**config.mk**
```make
export PLATFORM = asap7
export DESIGN_NAME = iram_isp_loader
export DESIGN_NICKNAME = d
export VERILOG_FILES = /design/src/rtl/iram_isp_loader.sv
export SDC_FILE = /design/constraint.sdc
export NUM_CORES = 1
export LEC_CHECK = 0
export BUFFER_PORTS_ARGS = -buffer_cell BUFx4_ASAP7_75t_R
export CAP_MARGIN = 20
export CORE_UTILIZATION = 56
export CORNER = TC
export DETAILED_ROUTE_END_ITERATION = 10
export MAX_ROUTING_LAYER = M5
export PLACE_DENSITY = 0.85
export SLEW_MARGIN = 5
export SYNTH_ARGS = -nofsm -noshare
export SYNTH_HDL_FRONTEND = slang
export SYNTH_SLANG_ARGS = --single-unit
```
**constraint.sdc**
```tcl
# times in ps, capacitances in fF
create_clock -name clk -period 940 [get_ports clk]
set_input_delay 141 -clock clk [delete_from_list [all_inputs] [get_ports clk]]
set_output_delay 141 -clock clk [all_outputs]
set_load 2 [all_outputs]
```
**src/rtl/iram_isp_loader.sv**
```systemverilog
// rtl/iram_isp_loader.sv - ISP loader: byte-stream framed image to iram AXI4-Lite writes
//
// Purpose:
//   Parses a little-endian framed image (length word, payload words,
//   checksum word) from a byte stream and writes each payload word into
//   instruction RAM through the AXI4-Lite write channels. It never reads.
//   Reports done or an error code to the ISP boot code.
//
// Ports:
//   clk, rst_n                       clock, synchronous active-low reset
//   isp_en_i                         arm loader; low aborts / clears status
//   rx_data_i, rx_valid_i, rx_ready_o  byte stream in
//   isp_axi_aw*, isp_axi_w*, isp_axi_b*  AXI4-Lite write channels to iram
//   busy_o, done_o, err_o, err_code_o  frame status
//   word_cnt_o                       payload words written so far
module iram_isp_loader #(
   parameter logic [31:0] BASE_ADDR = 32'h0000_0000,
   parameter int unsigned MAX_WORDS = 8192,
   parameter logic [23:0] TIMEOUT   = 24'd1_000_000
) (
   input  logic        clk,
   input  logic        rst_n,
   input  logic        isp_en_i,
   input  logic [7:0]  rx_data_i,
   input  logic        rx_valid_i,
   output logic        rx_ready_o,
   output logic [31:0] isp_axi_awaddr,
   output logic [2:0]  isp_axi_awprot,
   output logic        isp_axi_awvalid,
   input  logic        isp_axi_awready,
   output logic [31:0] isp_axi_wdata,
   output logic [3:0]  isp_axi_wstrb,
   output logic        isp_axi_wvalid,
   input  logic        isp_axi_wready,
   input  logic [1:0]  isp_axi_bresp,
   input  logic        isp_axi_bvalid,
   output logic        isp_axi_bready,
   output logic        busy_o,
   output logic        done_o,
   output logic        err_o,
   output logic [2:0]  err_code_o,
   output logic [15:0] word_cnt_o
);

   typedef enum logic [2:0] {
      S_IDLE, S_LEN, S_DATA, S_WR, S_WAIT_B, S_CSUM, S_DONE, S_ERR
   } state_t;

   localparam logic [2:0] ERR_LEN  = 3'd1;
   localparam logic [2:0] ERR_CSUM = 3'd2;
   localparam logic [2:0] ERR_RESP = 3'd3;
   localparam logic [2:0] ERR_TMO  = 3'd4;

   state_t      state_q;
   logic [1:0]  byte_idx_q;
   logic [23:0] shift_q;      // bytes 0..2 of the word being assembled
   logic [31:0] len_q;
   logic [31:0] sum_q;
   logic [31:0] wdata_q;
   logic [31:0] awaddr_q;
   logic        awvalid_q;
   logic        wvalid_q;
   logic        bready_q;
   logic        done_q;
   logic        err_q;
   logic [2:0]  err_code_q;
   logic [15:0] word_cnt_q;
   logic [23:0] idle_cnt_q;
   logic        abort_q;      // isp_en_i dropped while an AXI write was in flight

   logic        rx_phase;
   logic        byte_fire;
   logic        word_fire;
   logic [31:0] rx_word;
   logic        tmo_hit;
   logic        b_fire;
   logic        to_idle;
   logic [15:0] word_cnt_d;

   assign rx_phase   = (state_q == S_LEN) || (state_q == S_DATA) || (state_q == S_CSUM);
   assign rx_ready_o = rx_phase && isp_en_i;
   assign byte_fire  = rx_valid_i && rx_ready_o;
   assign word_fire  = byte_fire && (byte_idx_q == 2'd3);
   assign rx_word    = {rx_data_i, shift_q};
   assign word_cnt_d = word_cnt_q + 16'd1;
   assign b_fire     = (state_q == S_WAIT_B) && isp_axi_bvalid && bready_q;

   // The counter holds the number of idle cycles already elapsed; the
   // TIMEOUT-th idle edge is the one that aborts.
   assign tmo_hit = (TIMEOUT != 24'd0) && rx_phase && !byte_fire &&
                    (idle_cnt_q == TIMEOUT - 24'd1);

   // Abort exits: byte-phase states and the terminal states leave at once;
   // an in-flight write is only abandoned after its B response is taken.
   assign to_idle = (!isp_en_i && (rx_phase || state_q == S_DONE || state_q == S_ERR)) ||
                    (b_fire && (abort_q || !isp_en_i));

   always_ff @(posedge clk) begin
      if (!rst_n) begin
         state_q    <= S_IDLE;
         byte_idx_q <= 2'd0;
         shift_q    <= 24'd0;
         len_q      <= 32'd0;
         sum_q      <= 32'd0;
         wdata_q    <= 32'd0;
         awaddr_q   <= 32'd0;
         awvalid_q  <= 1'b0;
         wvalid_q   <= 1'b0;
         bready_q   <= 1'b0;
         done_q     <= 1'b0;
         err_q      <= 1'b0;
         err_code_q <= 3'd0;
         word_cnt_q <= 16'd0;
         idle_cnt_q <= 24'd0;
         abort_q    <= 1'b0;
      end else begin
         // Byte assembly; the index restarts whenever a byte phase is left.
         if (!rx_phase) begin
            byte_idx_q <= 2'd0;
         end else if (byte_fire) begin
            byte_idx_q <= byte_idx_q + 2'd1;
            case (byte_idx_q)
               2'd0:    shift_q[7:0]   <= rx_data_i;
               2'd1:    shift_q[15:8]  <= rx_data_i;
               2'd2:    shift_q[23:16] <= rx_data_i;
               default: ;
            endcase
         end

         if (!rx_phase || byte_fire) idle_cnt_q <= 24'd0;
         else                        idle_cnt_q <= idle_cnt_q + 24'd1;

         if ((state_q == S_WR || state_q == S_WAIT_B) && !isp_en_i) abort_q <= 1'b1;

         case (state_q)
            S_IDLE: begin
               abort_q <= 1'b0;
               if (isp_en_i && !done_q && !err_q) state_q <= S_LEN;
            end
            S_LEN: begin
               if (tmo_hit) begin
                  err_q <= 1'b1; err_code_q <= ERR_TMO; state_q <= S_ERR;
               end else if (word_fire) begin
                  len_q <= rx_word;
                  if (rx_word == 32'd0 || rx_word > 32'(MAX_WORDS)) begin
                     err_q <= 1'b1; err_code_q <= ERR_LEN; state_q <= S_ERR;
                  end else begin
                     word_cnt_q <= 16'd0;
                     sum_q      <= 32'd0;
                     state_q    <= S_DATA;
                  end
               end
            end
            S_DATA: begin
               if (tmo_hit) begin
                  err_q <= 1'b1; err_code_q <= ERR_TMO; state_q <= S_ERR;
               end else if (word_fire) begin
                  wdata_q   <= rx_word;
                  awaddr_q  <= BASE_ADDR + {14'd0, word_cnt_q, 2'b00};
                  awvalid_q <= 1'b1;
                  wvalid_q  <= 1'b1;
                  state_q   <= S_WR;
               end
            end
            S_WR: begin
               // AW and W complete independently; move on once neither is pending.
               if (awvalid_q && isp_axi_awready) awvalid_q <= 1'b0;
               if (wvalid_q && isp_axi_wready)   wvalid_q  <= 1'b0;
               if ((!awvalid_q || isp_axi_awready) && (!wvalid_q || isp_axi_wready)) begin
                  bready_q <= 1'b1;
                  state_q  <= S_WAIT_B;
               end
            end
            S_WAIT_B: begin
               if (b_fire) begin
                  bready_q <= 1'b0;
                  if (isp_axi_bresp != 2'b00) begin
                     err_q <= 1'b1; err_code_q <= ERR_RESP; state_q <= S_ERR;
                  end else begin
                     sum_q      <= sum_q + wdata_q;
                     word_cnt_q <= word_cnt_d;
                     state_q    <= ({16'd0, word_cnt_d} == len_q) ? S_CSUM : S_DATA;
                  end
               end
            end
            S_CSUM: begin
               if (tmo_hit) begin
                  err_q <= 1'b1; err_code_q <= ERR_TMO; state_q <= S_ERR;
               end else if (word_fire) begin
                  if (rx_word == sum_q) begin
                     done_q <= 1'b1; state_q <= S_DONE;
                  end else begin
                     err_q <= 1'b1; err_code_q <= ERR_CSUM; state_q <= S_ERR;
                  end
               end
            end
            default: ;  // S_DONE / S_ERR wait for isp_en_i to drop
         endcase

         // Returning to IDLE always clears the reported status.
         if (to_idle) begin
            state_q    <= S_IDLE;
            done_q     <= 1'b0;
            err_q      <= 1'b0;
            err_code_q <= 3'd0;
            word_cnt_q <= 16'd0;
            abort_q    <= 1'b0;
         end
      end
   end

   assign isp_axi_awaddr  = awaddr_q;
   assign isp_axi_awprot  = 3'b000;
   assign isp_axi_awvalid = awvalid_q;
   assign isp_axi_wdata   = wdata_q;
   assign isp_axi_wstrb   = 4'hF;
   assign isp_axi_wvalid  = wvalid_q;
   assign isp_axi_bready  = bready_q;
   assign busy_o          = rx_phase || (state_q == S_WR) || (state_q == S_WAIT_B);
   assign done_o          = done_q;
   assign err_o           = err_q;
   assign err_code_o      = err_code_q;
   assign word_cnt_o      = word_cnt_q;

endmodule

```
; Yosys cells after proc, flatten, opt, wreduce, memory -nomap -nowiden
; Cells that the tools add are included.
[op_classes]
n_addsub = 4
magnitude_cmp = 1
n_eq_ne = 31
n_mux = 55
bitwise_logic = 2
n_reduce_logical = 60
[ops]
columns = cell, count
row1 = 32-bit 2-to-1 mux, 5
row2 = 16-bit 2-to-1 mux, 5
row3 = 32-bit one-hot mux with 2 select lines, 1
row4 = 3-bit 2-to-1 mux, 21
row5 = 32-bit adder, 1
row6 = 16-bit by 32-bit == test with 1-bit output, 1
row7 = 32-bit == test, 1
row8 = "32-bit by 14-bit > comparator with 1-bit output, second input constant", 1
row9 = 32-bit logical NOT, 1
row10 = 16-bit one-hot mux with 2 select lines, 1
row11 = "24-bit by 1-bit adder with 24-bit output, second input constant", 1
row12 = "24-bit by 20-bit == test with 1-bit output, second input constant", 1
row13 = "2-bit inequality test, second input constant", 12
row14 = 3-bit one-hot mux with 6 select lines, 1
row15 = 3-bit AND reduction, 6
row16 = "16-bit by 1-bit adder with 16-bit output, second input constant", 1
row17 = 1-bit 2-to-1 mux, 16
row18 = 1-bit logical AND, 15
row19 = 1-bit logical OR, 13
row20 = "3-bit == test, second input constant", 4
row21 = "3-bit inequality test, second input constant", 4
row22 = 3-bit one-hot mux with 4 select lines, 1
row23 = 4-bit AND reduction, 3
row24 = 8-bit AND reduction, 1
row25 = 21 further kinds, 36
[word_totals]
register_bits = 190
output_inout_bits = 97
wordCells = 171

; Depth between registers and ports, before layout
; Gate-level depths: netlist of the first run.
[logic_depth]
ltp_word = 10
mapped_depth = 12
mapped_depth_nobuf = 12

; Worst setup path after synthesis of the first run
; OpenSTA, ideal clock, no wires.
[synth_timing]
path_kind = reg2reg
from = register idle_cnt_q[0]
to = register idle_cnt_q[23]
arrival_time_ps = 468.8
required_time_ps = 925.1
path_slack_ps = 456.3
path_stages_with_launch = 11
cell_sequence = DFFHQNx1 -> OR5x1 -> OR4x1 -> OR3x1 -> OR4x1 -> OR2x2 -> OR3x1 -> OR3x1 -> OR3x1 -> XOR2x2 -> AND2x4
[synth_via]
elab_chain_cells = 1
[synth_lines]
columns = item, line_no
row1 = start: declaration, 68  ; logic [23:0] idle_cnt_q;
row2 = start signal: assignment, 131  ; else idle_cnt_q <= idle_cnt_q + 24'd1;
row3 = 24-bit by 1-bit adder with 24-bit output, 131
; Every way passes these cells.
; A chain may end at the register's enable or synchronous reset.

; Worst setup path in the final report of the first run
[layout_timing]
from = register state_q[2]
to = register sum_q[15]
[layout_via]
elab_chain_cells = 10
[layout_lines]
columns = item, line_no
row1 = start: declaration, 54  ; state_t state_q;
row2 = start signal: assignment, 182  ; state_q <= ({16'd0, word_cnt_d} == len_q) ? S_CSUM : S_DATA;
row3 = 3-bit by 1-bit == test with 1-bit output / 3-bit by 2-bit == test with 1-bit output (equally long branches), "80, 135"
row4 = 1-bit logical OR (2 in series), 80  ; assign rx_phase = (state_q == S_LEN) || (state_q == S_DATA) || (state_q == S_CSUM);
row5 = 1-bit logical AND, 81  ; assign rx_ready_o = rx_phase && isp_en_i;
row6 = 1-bit logical AND, 82  ; assign byte_fire = rx_valid_i && rx_ready_o;
row7 = 1-bit logical NOT, 90  ; assign tmo_hit = (TIMEOUT != 24'd0) && rx_phase && !byte_fire &&
row8 = 1-bit logical AND (2 in series), 90
row9 = 2-bit inequality test (no source line), n/a
row10 = 6-bit AND reduction (no source line), n/a
row11 = end signal: assignment, 180  ; sum_q <= sum_q + wdata_q;
row12 = end: declaration, 58  ; logic [31:0] sum_q;
; Parallel ways exist; a longest one is shown, timed or not.

==> results.cfg, run 1 <==
[worst_setup_path]
start_kind = flop
cp_max_fo = 65
worst-setup-path-type = flop to flop
crit_path_end_kind = flop
worst_r2r_path_depth = 11
cp_data_arrival_time_ps = 679
required_ps = 1020

[drt]
routed_wirelength_um = 3580
wl_m2_um = 1290
drt_first_iter_violations = 360
via_count = 12062
first_pass_iters = 4
wl_m3_um = 1820
routedWlPerCell_um = 2.39
highest_layer = M5
drtAntennaViolNets = 0
wl_m4_um = 375
viasPerCell = 8.05
route.detailed.drc = 0

[synthesis]
synth.largest_area_cell = DFFHQNx1
netlist_instances = 1338
ys.flop_type = DFFHQNx1
synth_commonest_cells = 190 x DFFHQNx1, 135 x INVx1, 116 x OA211x2, 113 x BUFx2, 107 x NAND2x1
async_flop_share = 0
ys_ff_latch = 190
ys_warn_count = 1
yosysUniqueCellTypes = 38
yosysSeqAreaShare = 0.330
syn_area_um2 = 168
postSynthAreaPerCell_um2 = 0.126
synthTopCellsByArea = DFFHQNx1 33%, OA211x2 8.0%, XNOR2x2 6.4%
synth_top_area_frac = 0.330
yosysMostFrequentCell = DFFHQNx1

[clocking]
clkSinkCount = 190
cts_max_path_buffers = 2
cts_tree = done
clk_pin_slew_ps = 19
cts_setup_buffers = 0
hold_buffers = 0
cts_inserted_buffers = 17
worstSkewPairLatency_ps = 92
clockRootBuffer = BUFx4
cts-htree-levels = 4
ctsResizeCount = 0

[layout]
fill_cells = 1350
syn_to_final_growth_pct = 7.70
fin_cells = 1499
multiInputGateArea_um2 = 98.5
fin_nets = 1378
final_area_um2 = 181
num_antenna_cells = 0
drive_gt1_frac = 0.396
seq_area_um2 = 55.4

[hold_path]
hold_depth = 1
hold_class = flop to flop

[place]
hpwl_um = 2590
gp_congestion = 0.642
post_dp_cell_area_um2 = 174
port_buffers = 90
dp.cells = 1467

[pwr]
p_leak_nw = 193
powerDensity_mw_per_mm2 = 3230
irDropWorstVdd_mv = 2.19
finalPower_mw = 0.585

[floorplan]
start_util = 0.572
io_pins = 114
die_w_um = 19.3
die_area_um2 = 373
fp.dieH_um = 19.3
rows = 63
core_um2 = 294

[run]
max_cap_viol_count = 0

[timing]
tightest_slew_ps = 257
rsz0062_at_grt = false
drv_slew = 0
finClkSkew_ps = 9.52
hold_viol = 0
finalCritPeriodShare = 0.637
slew_headroom = 0.197
setup_viol_count_final = 0
fin_crit_ps = 599
clock.fmax_mhz = 1670
finalSetupTns_ps = 0

[global_route]
grt_pass1_vias = 10884
grt_start_max_net_pins = 131
grt_pass1_wl_um = 5530
track_usage = 0.152
gr-total-overflow = 0

[outcome]
status = complete, no violations
==> area by class of cell <==
type / instances / area share
multi-input combinational: 898 / 0.544
sequential: 190 / 0.306
timing repair buffer: 95 / 0.0532
inverter: 135 / 0.0326
clock buffer: 22 / 0.0259
tap: 126 / 0.0203
clock inverter: 10 / 0.0126
tie: 23 / 0.00556
==> worst paths after layout <==
path,slack (ps),end,start
setup / recovery,341,sum_q[15]$_SDFFE_PN0P_,state_q[2]$_SDFFE_PP0P_
hold / removal,58,err_code_o[1]$_SDFFE_PP0P_,err_code_o[1]$_SDFFE_PP0P_
setup reg to reg,341,sum_q[15]$_SDFFE_PN0P_,state_q[2]$_SDFFE_PP0P_
hold reg to reg,58,err_code_o[1]$_SDFFE_PP0P_,err_code_o[1]$_SDFFE_PP0P_
==> critical path: stages, from the launching register on <==
cell	delay [ps]
DFFHQNx1	84
INVx1	45
OR3x1	47
AO211x2	35
OR4x1	40
BUFx3	70
AO32x1	75
INVx1	28
AND2x2	73
OA21x2	40
NOR2x1	10
OA21x2	28
==> power breakdown <==
group	leakage [nW]	total, mW	internal [mW]	switching (mW)
Clock	8.70	0.216	0.113	0.103
Sequential	41.6	0.259	0.249	0.0105
Combinational	143	0.110	0.0452	0.0647
==> routing by layer <==
| layer | vias up | global-route usage |
|---|---|---|
| M7 | - | - |
| M6 | 0 | - |
| M5 | 0 | 0.0268 |
| M4 | 112 | 0.0208 |
| M3 | 824 | 0.244 |
| M2 | 6534 | 0.272 |
| M1 | 4592 | - |
==> sequential cells by signal, indices dropped and copies added, names as in the netlist <==
register and count:
len_q 32, word_cnt_o 16, err_o 1, byte_idx_q 2, isp_axi_awaddr 16, done_o 1, isp_axi_wdata 32, isp_axi_wvalid 1
isp_axi_awvalid 1, idle_cnt_q 24, abort_q 1, sum_q 32, shift_q 24, isp_axi_bready 1, err_code_o 3, state_q 3
==> cell families after synthesis <==
kind of cell,count (synthesis),share of synthesized area
fa+ha+maj,27,0.0215
buf+inv,248,0.0841
xor+xnor,113,0.108
simple gates,397,0.216
flops,190,0.330
other cells,2,0.000520
compound gates,361,0.241
==> through the flow <==
stage | util | setup slack [ps] | hold slack (ps)
global placement | 0.592 | 342 | 59.1
detailed placement | 0.592 | 338 | 58.8
finish | 0.616 | 341 | 58.2
floorplan | - | 456 | 54.9
global route | 0.616 | 320 | 61.1
CTS | 0.616 | 342 | 59.3
==> cell usage in the layout, fill, tap and decap left out, types with 3 or more instances in the layout <==
| cell | synthesis | routed |
|---|---|---|
| NAND3x1 | 3 | 3 |
| OR2x2 | 29 | 29 |
| TIEHIx1 | 1 | 4 |
| NOR2x1 | 51 | 51 |
| XNOR2x2 | 67 | 67 |
| INVx1 | 135 | 135 |
| AOI211x1 | 8 | 8 |
| NAND2x1 | 107 | 107 |
| OR3x1 | 37 | 37 |
| BUFx10 | 0 | 17 |
| DFFHQNx1 | 190 | 190 |
| AO32x1 | 7 | 7 |
| AND2x2 | 48 | 48 |
| OA22x2 | 9 | 9 |
| AND3x1 | 60 | 60 |
| BUFx3 | 0 | 5 |
| OA21x2 | 70 | 70 |
| OAI22x1 | 9 | 9 |
| AO22x1 | 5 | 5 |
| AOI22x1 | 4 | 4 |
| BUFx4 | 0 | 91 |
| AOI21x1 | 22 | 22 |
| MAJx2 | 26 | 26 |
| CKINVDCx6p67 | 0 | 4 |
| OR5x1 | 7 | 7 |
| OR4x1 | 20 | 20 |
| INVx6 | 0 | 4 |
| XOR2x2 | 46 | 46 |
| TIELOx1 | 1 | 19 |
| AND5x1 | 8 | 8 |
| OA211x2 | 116 | 116 |
| OAI21x1 | 18 | 18 |
| AND4x1 | 24 | 24 |
| AO21x1 | 85 | 85 |
No activity file was read; power rests on OpenSTA's default activity.
==> run 2: changes to the inputs <==
- ABC_AREA: default -> 1
- CORE_UTILIZATION: 56 -> 55
- PLACE_DENSITY: 0.85 -> 0.87
- clock period: 940 -> 500 ps (I/O delays scaled with it)
==> run 2 against run 1 <==
Against the previous run:
- maximum frequency rose by 27%
- global-route usage down 0.98 points
- first-iteration DRC count fell by 37%
- sequential power increased by 86%
- final cell count increased by 16%
- clock-buffer cell count increased by 5
- cell area up 7.9%
- register-to-register slack worse by 310 ps
- clock skew decreased by 2.7 ps
- die area up 8.0%
- wire length grew 1.8%
- critical path type unchanged
==> results.cfg, run 2 <==
[outcome]
status = complete, no violations

[hold_path]
min-delay-start = rx_data_i[4]
hold_end = isp_axi_wdata[28]$_SDFFE_PN0P_
hold_class = primary input to flop
hold_depth = 2

[layout]
multiInputGateArea_um2 = 107
fin_nets = 1612
final_common_cell = INVx1
seq_area_um2 = 55.4
syn_to_final_growth_pct = 8.60
num_antenna_cells = 0
fin_cells = 1738
drive_gt1_frac = 0.314
fill_cells = 1589
final_cell_mix = 243 x INVx1, 190 x DFFHQNx1, 168 x NAND2x1

[floorplan]
io_pins = 114
core_um2 = 321
fp.dieH_um = 20.1
die_w_um = 20.1
rows = 66
die_area_um2 = 403
start_util = 0.559

[worst_setup_path]
crit_buf_inv = 2
r2r-end = sum_q[1]$_SDFFE_PN0P_
required_ps = 575
cp_max_fo = 19
crit_path_end_kind = flop
worst_r2r_path_depth = 10
crit_path_max_incr_delay_ps = 81
crit_family = simple AND/OR/NAND/NOR gates
crit_slowest_cell = DFFHQNx1
r2r_start = state_q[1]$_SDFFE_PP0P_
rrSetupSlack_ps = 27
start_kind = flop
worst-setup-path-type = flop to flop
worstPathCellList = INVx3, NOR2x1, AO21x1, AND3x1, NAND3x1, AOI21x1, NAND2x2, INVx2, OAI22x1, AND2x2
cp_data_arrival_time_ps = 547

[synthesis]
postSynthAreaPerCell_um2 = 0.118
synth.largest_area_cell = DFFHQNx1
synthAdderAreaFrac = 0.00260
synthSimpleGateAreaFrac = 0.269
synth_comb_area_leader = simple AND/OR/NAND/NOR gates
async_flop_share = 0
yosysUniqueCellTypes = 37
synth_commonest_cells = 244 x INVx1, 190 x DFFHQNx1, 168 x NAND2x1, 157 x NOR2x1, 133 x OA21x2
synth-compound-area-share = 0.244
synthTopCellsByArea = DFFHQNx1 31%, NAND2x1 8.2%, NOR2x1 7.6%
synth_top_area_frac = 0.308
yosysMostFrequentCell = INVx1
ys_warn_count = 1
yosysSeqAreaShare = 0.308
synthXorXnorAreaFrac = 0.0821
syn_area_um2 = 180
netlist_instances = 1528
ys.flop_type = DFFHQNx1
ys_ff_latch = 190

[clocking]
cts-htree-levels = 4
clk_pin_slew_ps = 18
ctsResizeCount = 0
hold_buffers = 0
clkSinkCount = 190
worstSkewPairLatency_ps = 89
clockRootBuffer = BUFx4
cts_setup_buffers = 0
cts_max_path_buffers = 2
cts_inserted_buffers = 17
cts_tree = done

[timing]
finClkSkew_ps = 6.87
slew_headroom = 0.520
finalCritPeriodShare = 0.945
drv_slew = 0
rsz0062_at_grt = false
tightest_slew_ps = 154
finalSetupTns_ps = 0
hold_viol = 0
clock.fmax_mhz = 2120
setup_viol_count_final = 0
fin_crit_ps = 473

[drt]
drtAntennaViolNets = 0
drt_first_iter_violations = 226
routedWlPerCell_um = 2.10
first_pass_iters = 4
via_count = 12657
routed_wirelength_um = 3650
route.detailed.drc = 0
viasPerCell = 7.28

[global_route]
gr-total-overflow = 0
grt_pass1_vias = 11572
track_usage = 0.142
grt_pass1_wl_um = 5750
grt_start_max_net_pins = 116

[run]
max_cap_viol_count = 0

[place]
port_buffers = 90
dp.cells = 1705
hpwl_um = 2830
gp_congestion = 0.637

[pwr]
powerDensity_mw_per_mm2 = 5560
p_leak_nw = 204
irDropWorstVdd_mv = 3.71
-- run 2: cell types whose count changed after synthesis, sizes merged, moves of 23 or more --
cell   before  now
INV       135  247
NOR2       51  159
AOI21      22   89
NAND2     107  171
OA21       70  133
OA211     116   61
BUF       113   78
OAI21      18   53
XNOR2      67   36
OR2        29    1
OR3        37   12
MAJ        26    2
NAND3       3   26
-- run 2: through the flow --
stage	util	cell area (um2)	total power [mW]	hold WS (ps)	worst slack, ps
floorplan	-	181	0.682	58.4	121
global placement	0.588	189	0.706	62.3	49.3
detailed placement	0.588	189	0.708	61.7	36.5
CTS	0.606	195	1.08	19.1	36.4
global route	0.608	195	1.11	16.0	18.3
finish	0.608	195	1.09	20.0	27.3
-- run 2: kinds of logic after synthesis --
kind of cell / Yosys count
other: 2
adder cells (fa/ha/maj): 3
flip-flops: 190
AO/OA/AOI/OAI: 408
AND/OR/NAND/NOR: 508
XOR/XNOR: 92
buffers and inverters: 325
-- run 2: power by group --
group / internal (mW) / total, mW / switching, mW
Combinational: 0.0768 / 0.216 / 0.139
Clock: 0.221 / 0.390 / 0.169
Sequential: 0.468 / 0.481 / 0.0122
-- run 2: how the worst max path moves through the flow --
stage / cells past startpoint / slack, ps / startpoint / to
CTS: 10 / 36 / state_q[1]$_SDFFE_PP0P_ / sum_q[1]$_SDFFE_PN0P_
detailed placement: 10 / 37 / state_q[1]$_SDFFE_PP0P_ / sum_q[1]$_SDFFE_PN0P_
finish: 10 / 27 / state_q[1]$_SDFFE_PP0P_ / sum_q[1]$_SDFFE_PN0P_
global route: 10 / 18 / state_q[1]$_SDFFE_PP0P_ / sum_q[1]$_SDFFE_PN0P_
global placement: 10 / 49 / state_q[1]$_SDFFE_PP0P_ / sum_q[1]$_SDFFE_PN0P_
floorplan: 12 / 121 / state_q[2]$_SDFFE_PP0P_ / sum_q[19]$_SDFFE_PN0P_
-- run 2: layout make-up --
type / instances / share of cell area
Clock buffer: 27 / 0.0272
Clock inverter: 4 / 0.00202
Inverter: 247 / 0.0557
Multi-Input combinational cell: 1011 / 0.550
Sequential cell: 190 / 0.284
Tap cell: 132 / 0.0197
Tie cell: 23 / 0.00515
Timing Repair Buffer: 104 / 0.0563
-- run 2: metal layers --
metal	vias to the layer above	GRT usage	wire, um
M7	-	-	0
M6	0	-	0
M5	0	0.0205	75
M4	108	0.0223	358
M3	702	0.224	1820
M2	6877	0.261	1390
M1	4970	-	-
==> run 3: changes to the inputs <==
- CORE_UTILIZATION: 55 -> 48
- PLACE_DENSITY: 0.87 -> 0.79
==> run 3 against run 2 <==
Against the previous run:
- setup slack improved by 3.5 ps
- clock-buffer cell count decreased by 3
- via count decreased by 1.5%
- wire length increased by 1.3%
- register-to-register slack improved by 4 ps
- utilization decreased by 7.5 points
- clock power increased by 10%
- sequential power about the same
- global-route usage decreased by 1.4 points
- hold slack got worse by 2.0 ps
- combinational power about the same
- critical endpoint unchanged
==> results.cfg, run 3 (synthesized netlist as in run 2, its figures left out) <==
[layout]
drive_gt1_frac = 0.313
fill_cells = 1866
final_common_cell = INVx1
multiInputGateArea_um2 = 107
final_area_um2 = 197
seq_area_um2 = 55.4
fin_cells = 1746
fin_nets = 1610
num_antenna_cells = 0
final_cell_mix = 243 x INVx1, 190 x DFFHQNx1, 168 x NAND2x1
final_util = 0.533
syn_to_final_growth_pct = 9.51

[place]
port_buffers = 90
gp_congestion = 0.636
post_dp_cell_area_um2 = 189
dp.cells = 1715
hpwl_um = 2870
place_ws_ps = 40.1

[floorplan]
io_pins = 114
die_area_um2 = 456
fp.dieH_um = 21.4
rows = 71
start_util = 0.486
die_w_um = 21.4
core_um2 = 370

[timing]
hold_viol = 0
finClkSkew_ps = 9.24
slew_headroom = 0.506
finalSetupTns_ps = 0
finalCritPeriodShare = 0.938
holdWs_ps = 18.0
rsz0062_at_grt = false
tightest_slew_ps = 158
drv_slew = 0
setup_viol_count_final = 0
setup_slack_ps = 30.8
fin_crit_ps = 469
clock.fmax_mhz = 2130

[drt]
drt_first_iter_violations = 290
routedWlPerCell_um = 2.12
drtAntennaViolNets = 0
via_count = 12468
routed_wirelength_um = 3690
viasPerCell = 7.14
first_pass_iters = 4
route.detailed.drc = 0

[clocking]
cts_inserted_buffers = 17
clk_pin_slew_ps = 21
cts_max_path_buffers = 2
hold_buffers = 0
cts_tree = done
ctsResizeCount = 0
clkSinkCount = 190
cts-htree-levels = 4
cts_setup_buffers = 0
clockRootBuffer = BUFx4
worstSkewPairLatency_ps = 91

[global_route]
gr-total-overflow = 0
grt_start_max_net_pins = 111
track_usage = 0.128
grt_pass1_vias = 11467
grt_pass1_wl_um = 5810

[worst_setup_path]
r2r_start = state_q[1]$_SDFFE_PP0P_
cp_data_arrival_time_ps = 544
cp_max_fo = 19
start_kind = flop
crit_start = state_q[1]$_SDFFE_PP0P_
worst-setup-path-type = flop to flop
required_ps = 575
crit_path_end_kind = flop

[hold_path]
hold_class = primary input to flop
min-delay-start = rx_data_i[4]

[pwr]
finalPower_mw = 1.12
powerDensity_mw_per_mm2 = 5690
irDropWorstVdd_mv = 2.46
p_leak_nw = 204

[outcome]
status = complete, no violations

[run]
max_cap_viol_count = 0
-- run 3: cell types whose count changed in the layout (fill, tap and decap cells not counted), sizes merged --
cell / before / now
BUF: 131 / 126
CKINVDC: 0 / 6
INV: 251 / 248
-- run 3: routing by layer --
layer | vias up | track usage | routed length, um
M2 | 6815 | 0.234 | 1490
M7 | - | - | 0
M4 | 86 | 0.0240 | 301
M3 | 601 | 0.203 | 1840
M6 | 0 | - | 0
M1 | 4966 | - | -
M5 | 0 | 0.0162 | 66
-- run 3: cell type report --
class	instances	share of cell area
clock buffers	24	0.0278
clock inverters	7	0.0107
inverters	247	0.0552
multi-input cells	1011	0.546
flip-flops and latches	190	0.281
well taps	142	0.0210
tie cells	23	0.00511
repair buffers	102	0.0532
-- run 3: worst paths after layout --
| check | to | slack [ps] | depth (start not counted) |
|---|---|---|---|
| worst min register to register | idle_cnt_q[15]$_SDFF_PP0_ | 62 | 1 |
| worst max register to register | sum_q[1]$_SDFFE_PN0P_ | 31 | 10 |
| worst min-delay path | isp_axi_wdata[28]$_SDFFE_PN0P_ | 18 | 2 |
| worst max-delay path | sum_q[1]$_SDFFE_PN0P_ | 31 | 10 |
-- run 3: where the power goes --
| part | total, mW | internal [mW] | switching, mW |
|---|---|---|---|
| logic | 0.213 | 0.0760 | 0.137 |
| clock network | 0.429 | 0.242 | 0.186 |
| registers | 0.480 | 0.467 | 0.0127 |
-- run 3: worst max-delay path, stage by stage (launching register included) --
cell	delay, ps
DFFHQNx1	82
INVx3	21
NOR2x1	25
AO21x1	38
AND3x1	34
NAND3x1	35
AOI21x1	38
NAND2x2	58
INVx2	57
OAI22x1	28
AND2x2	25
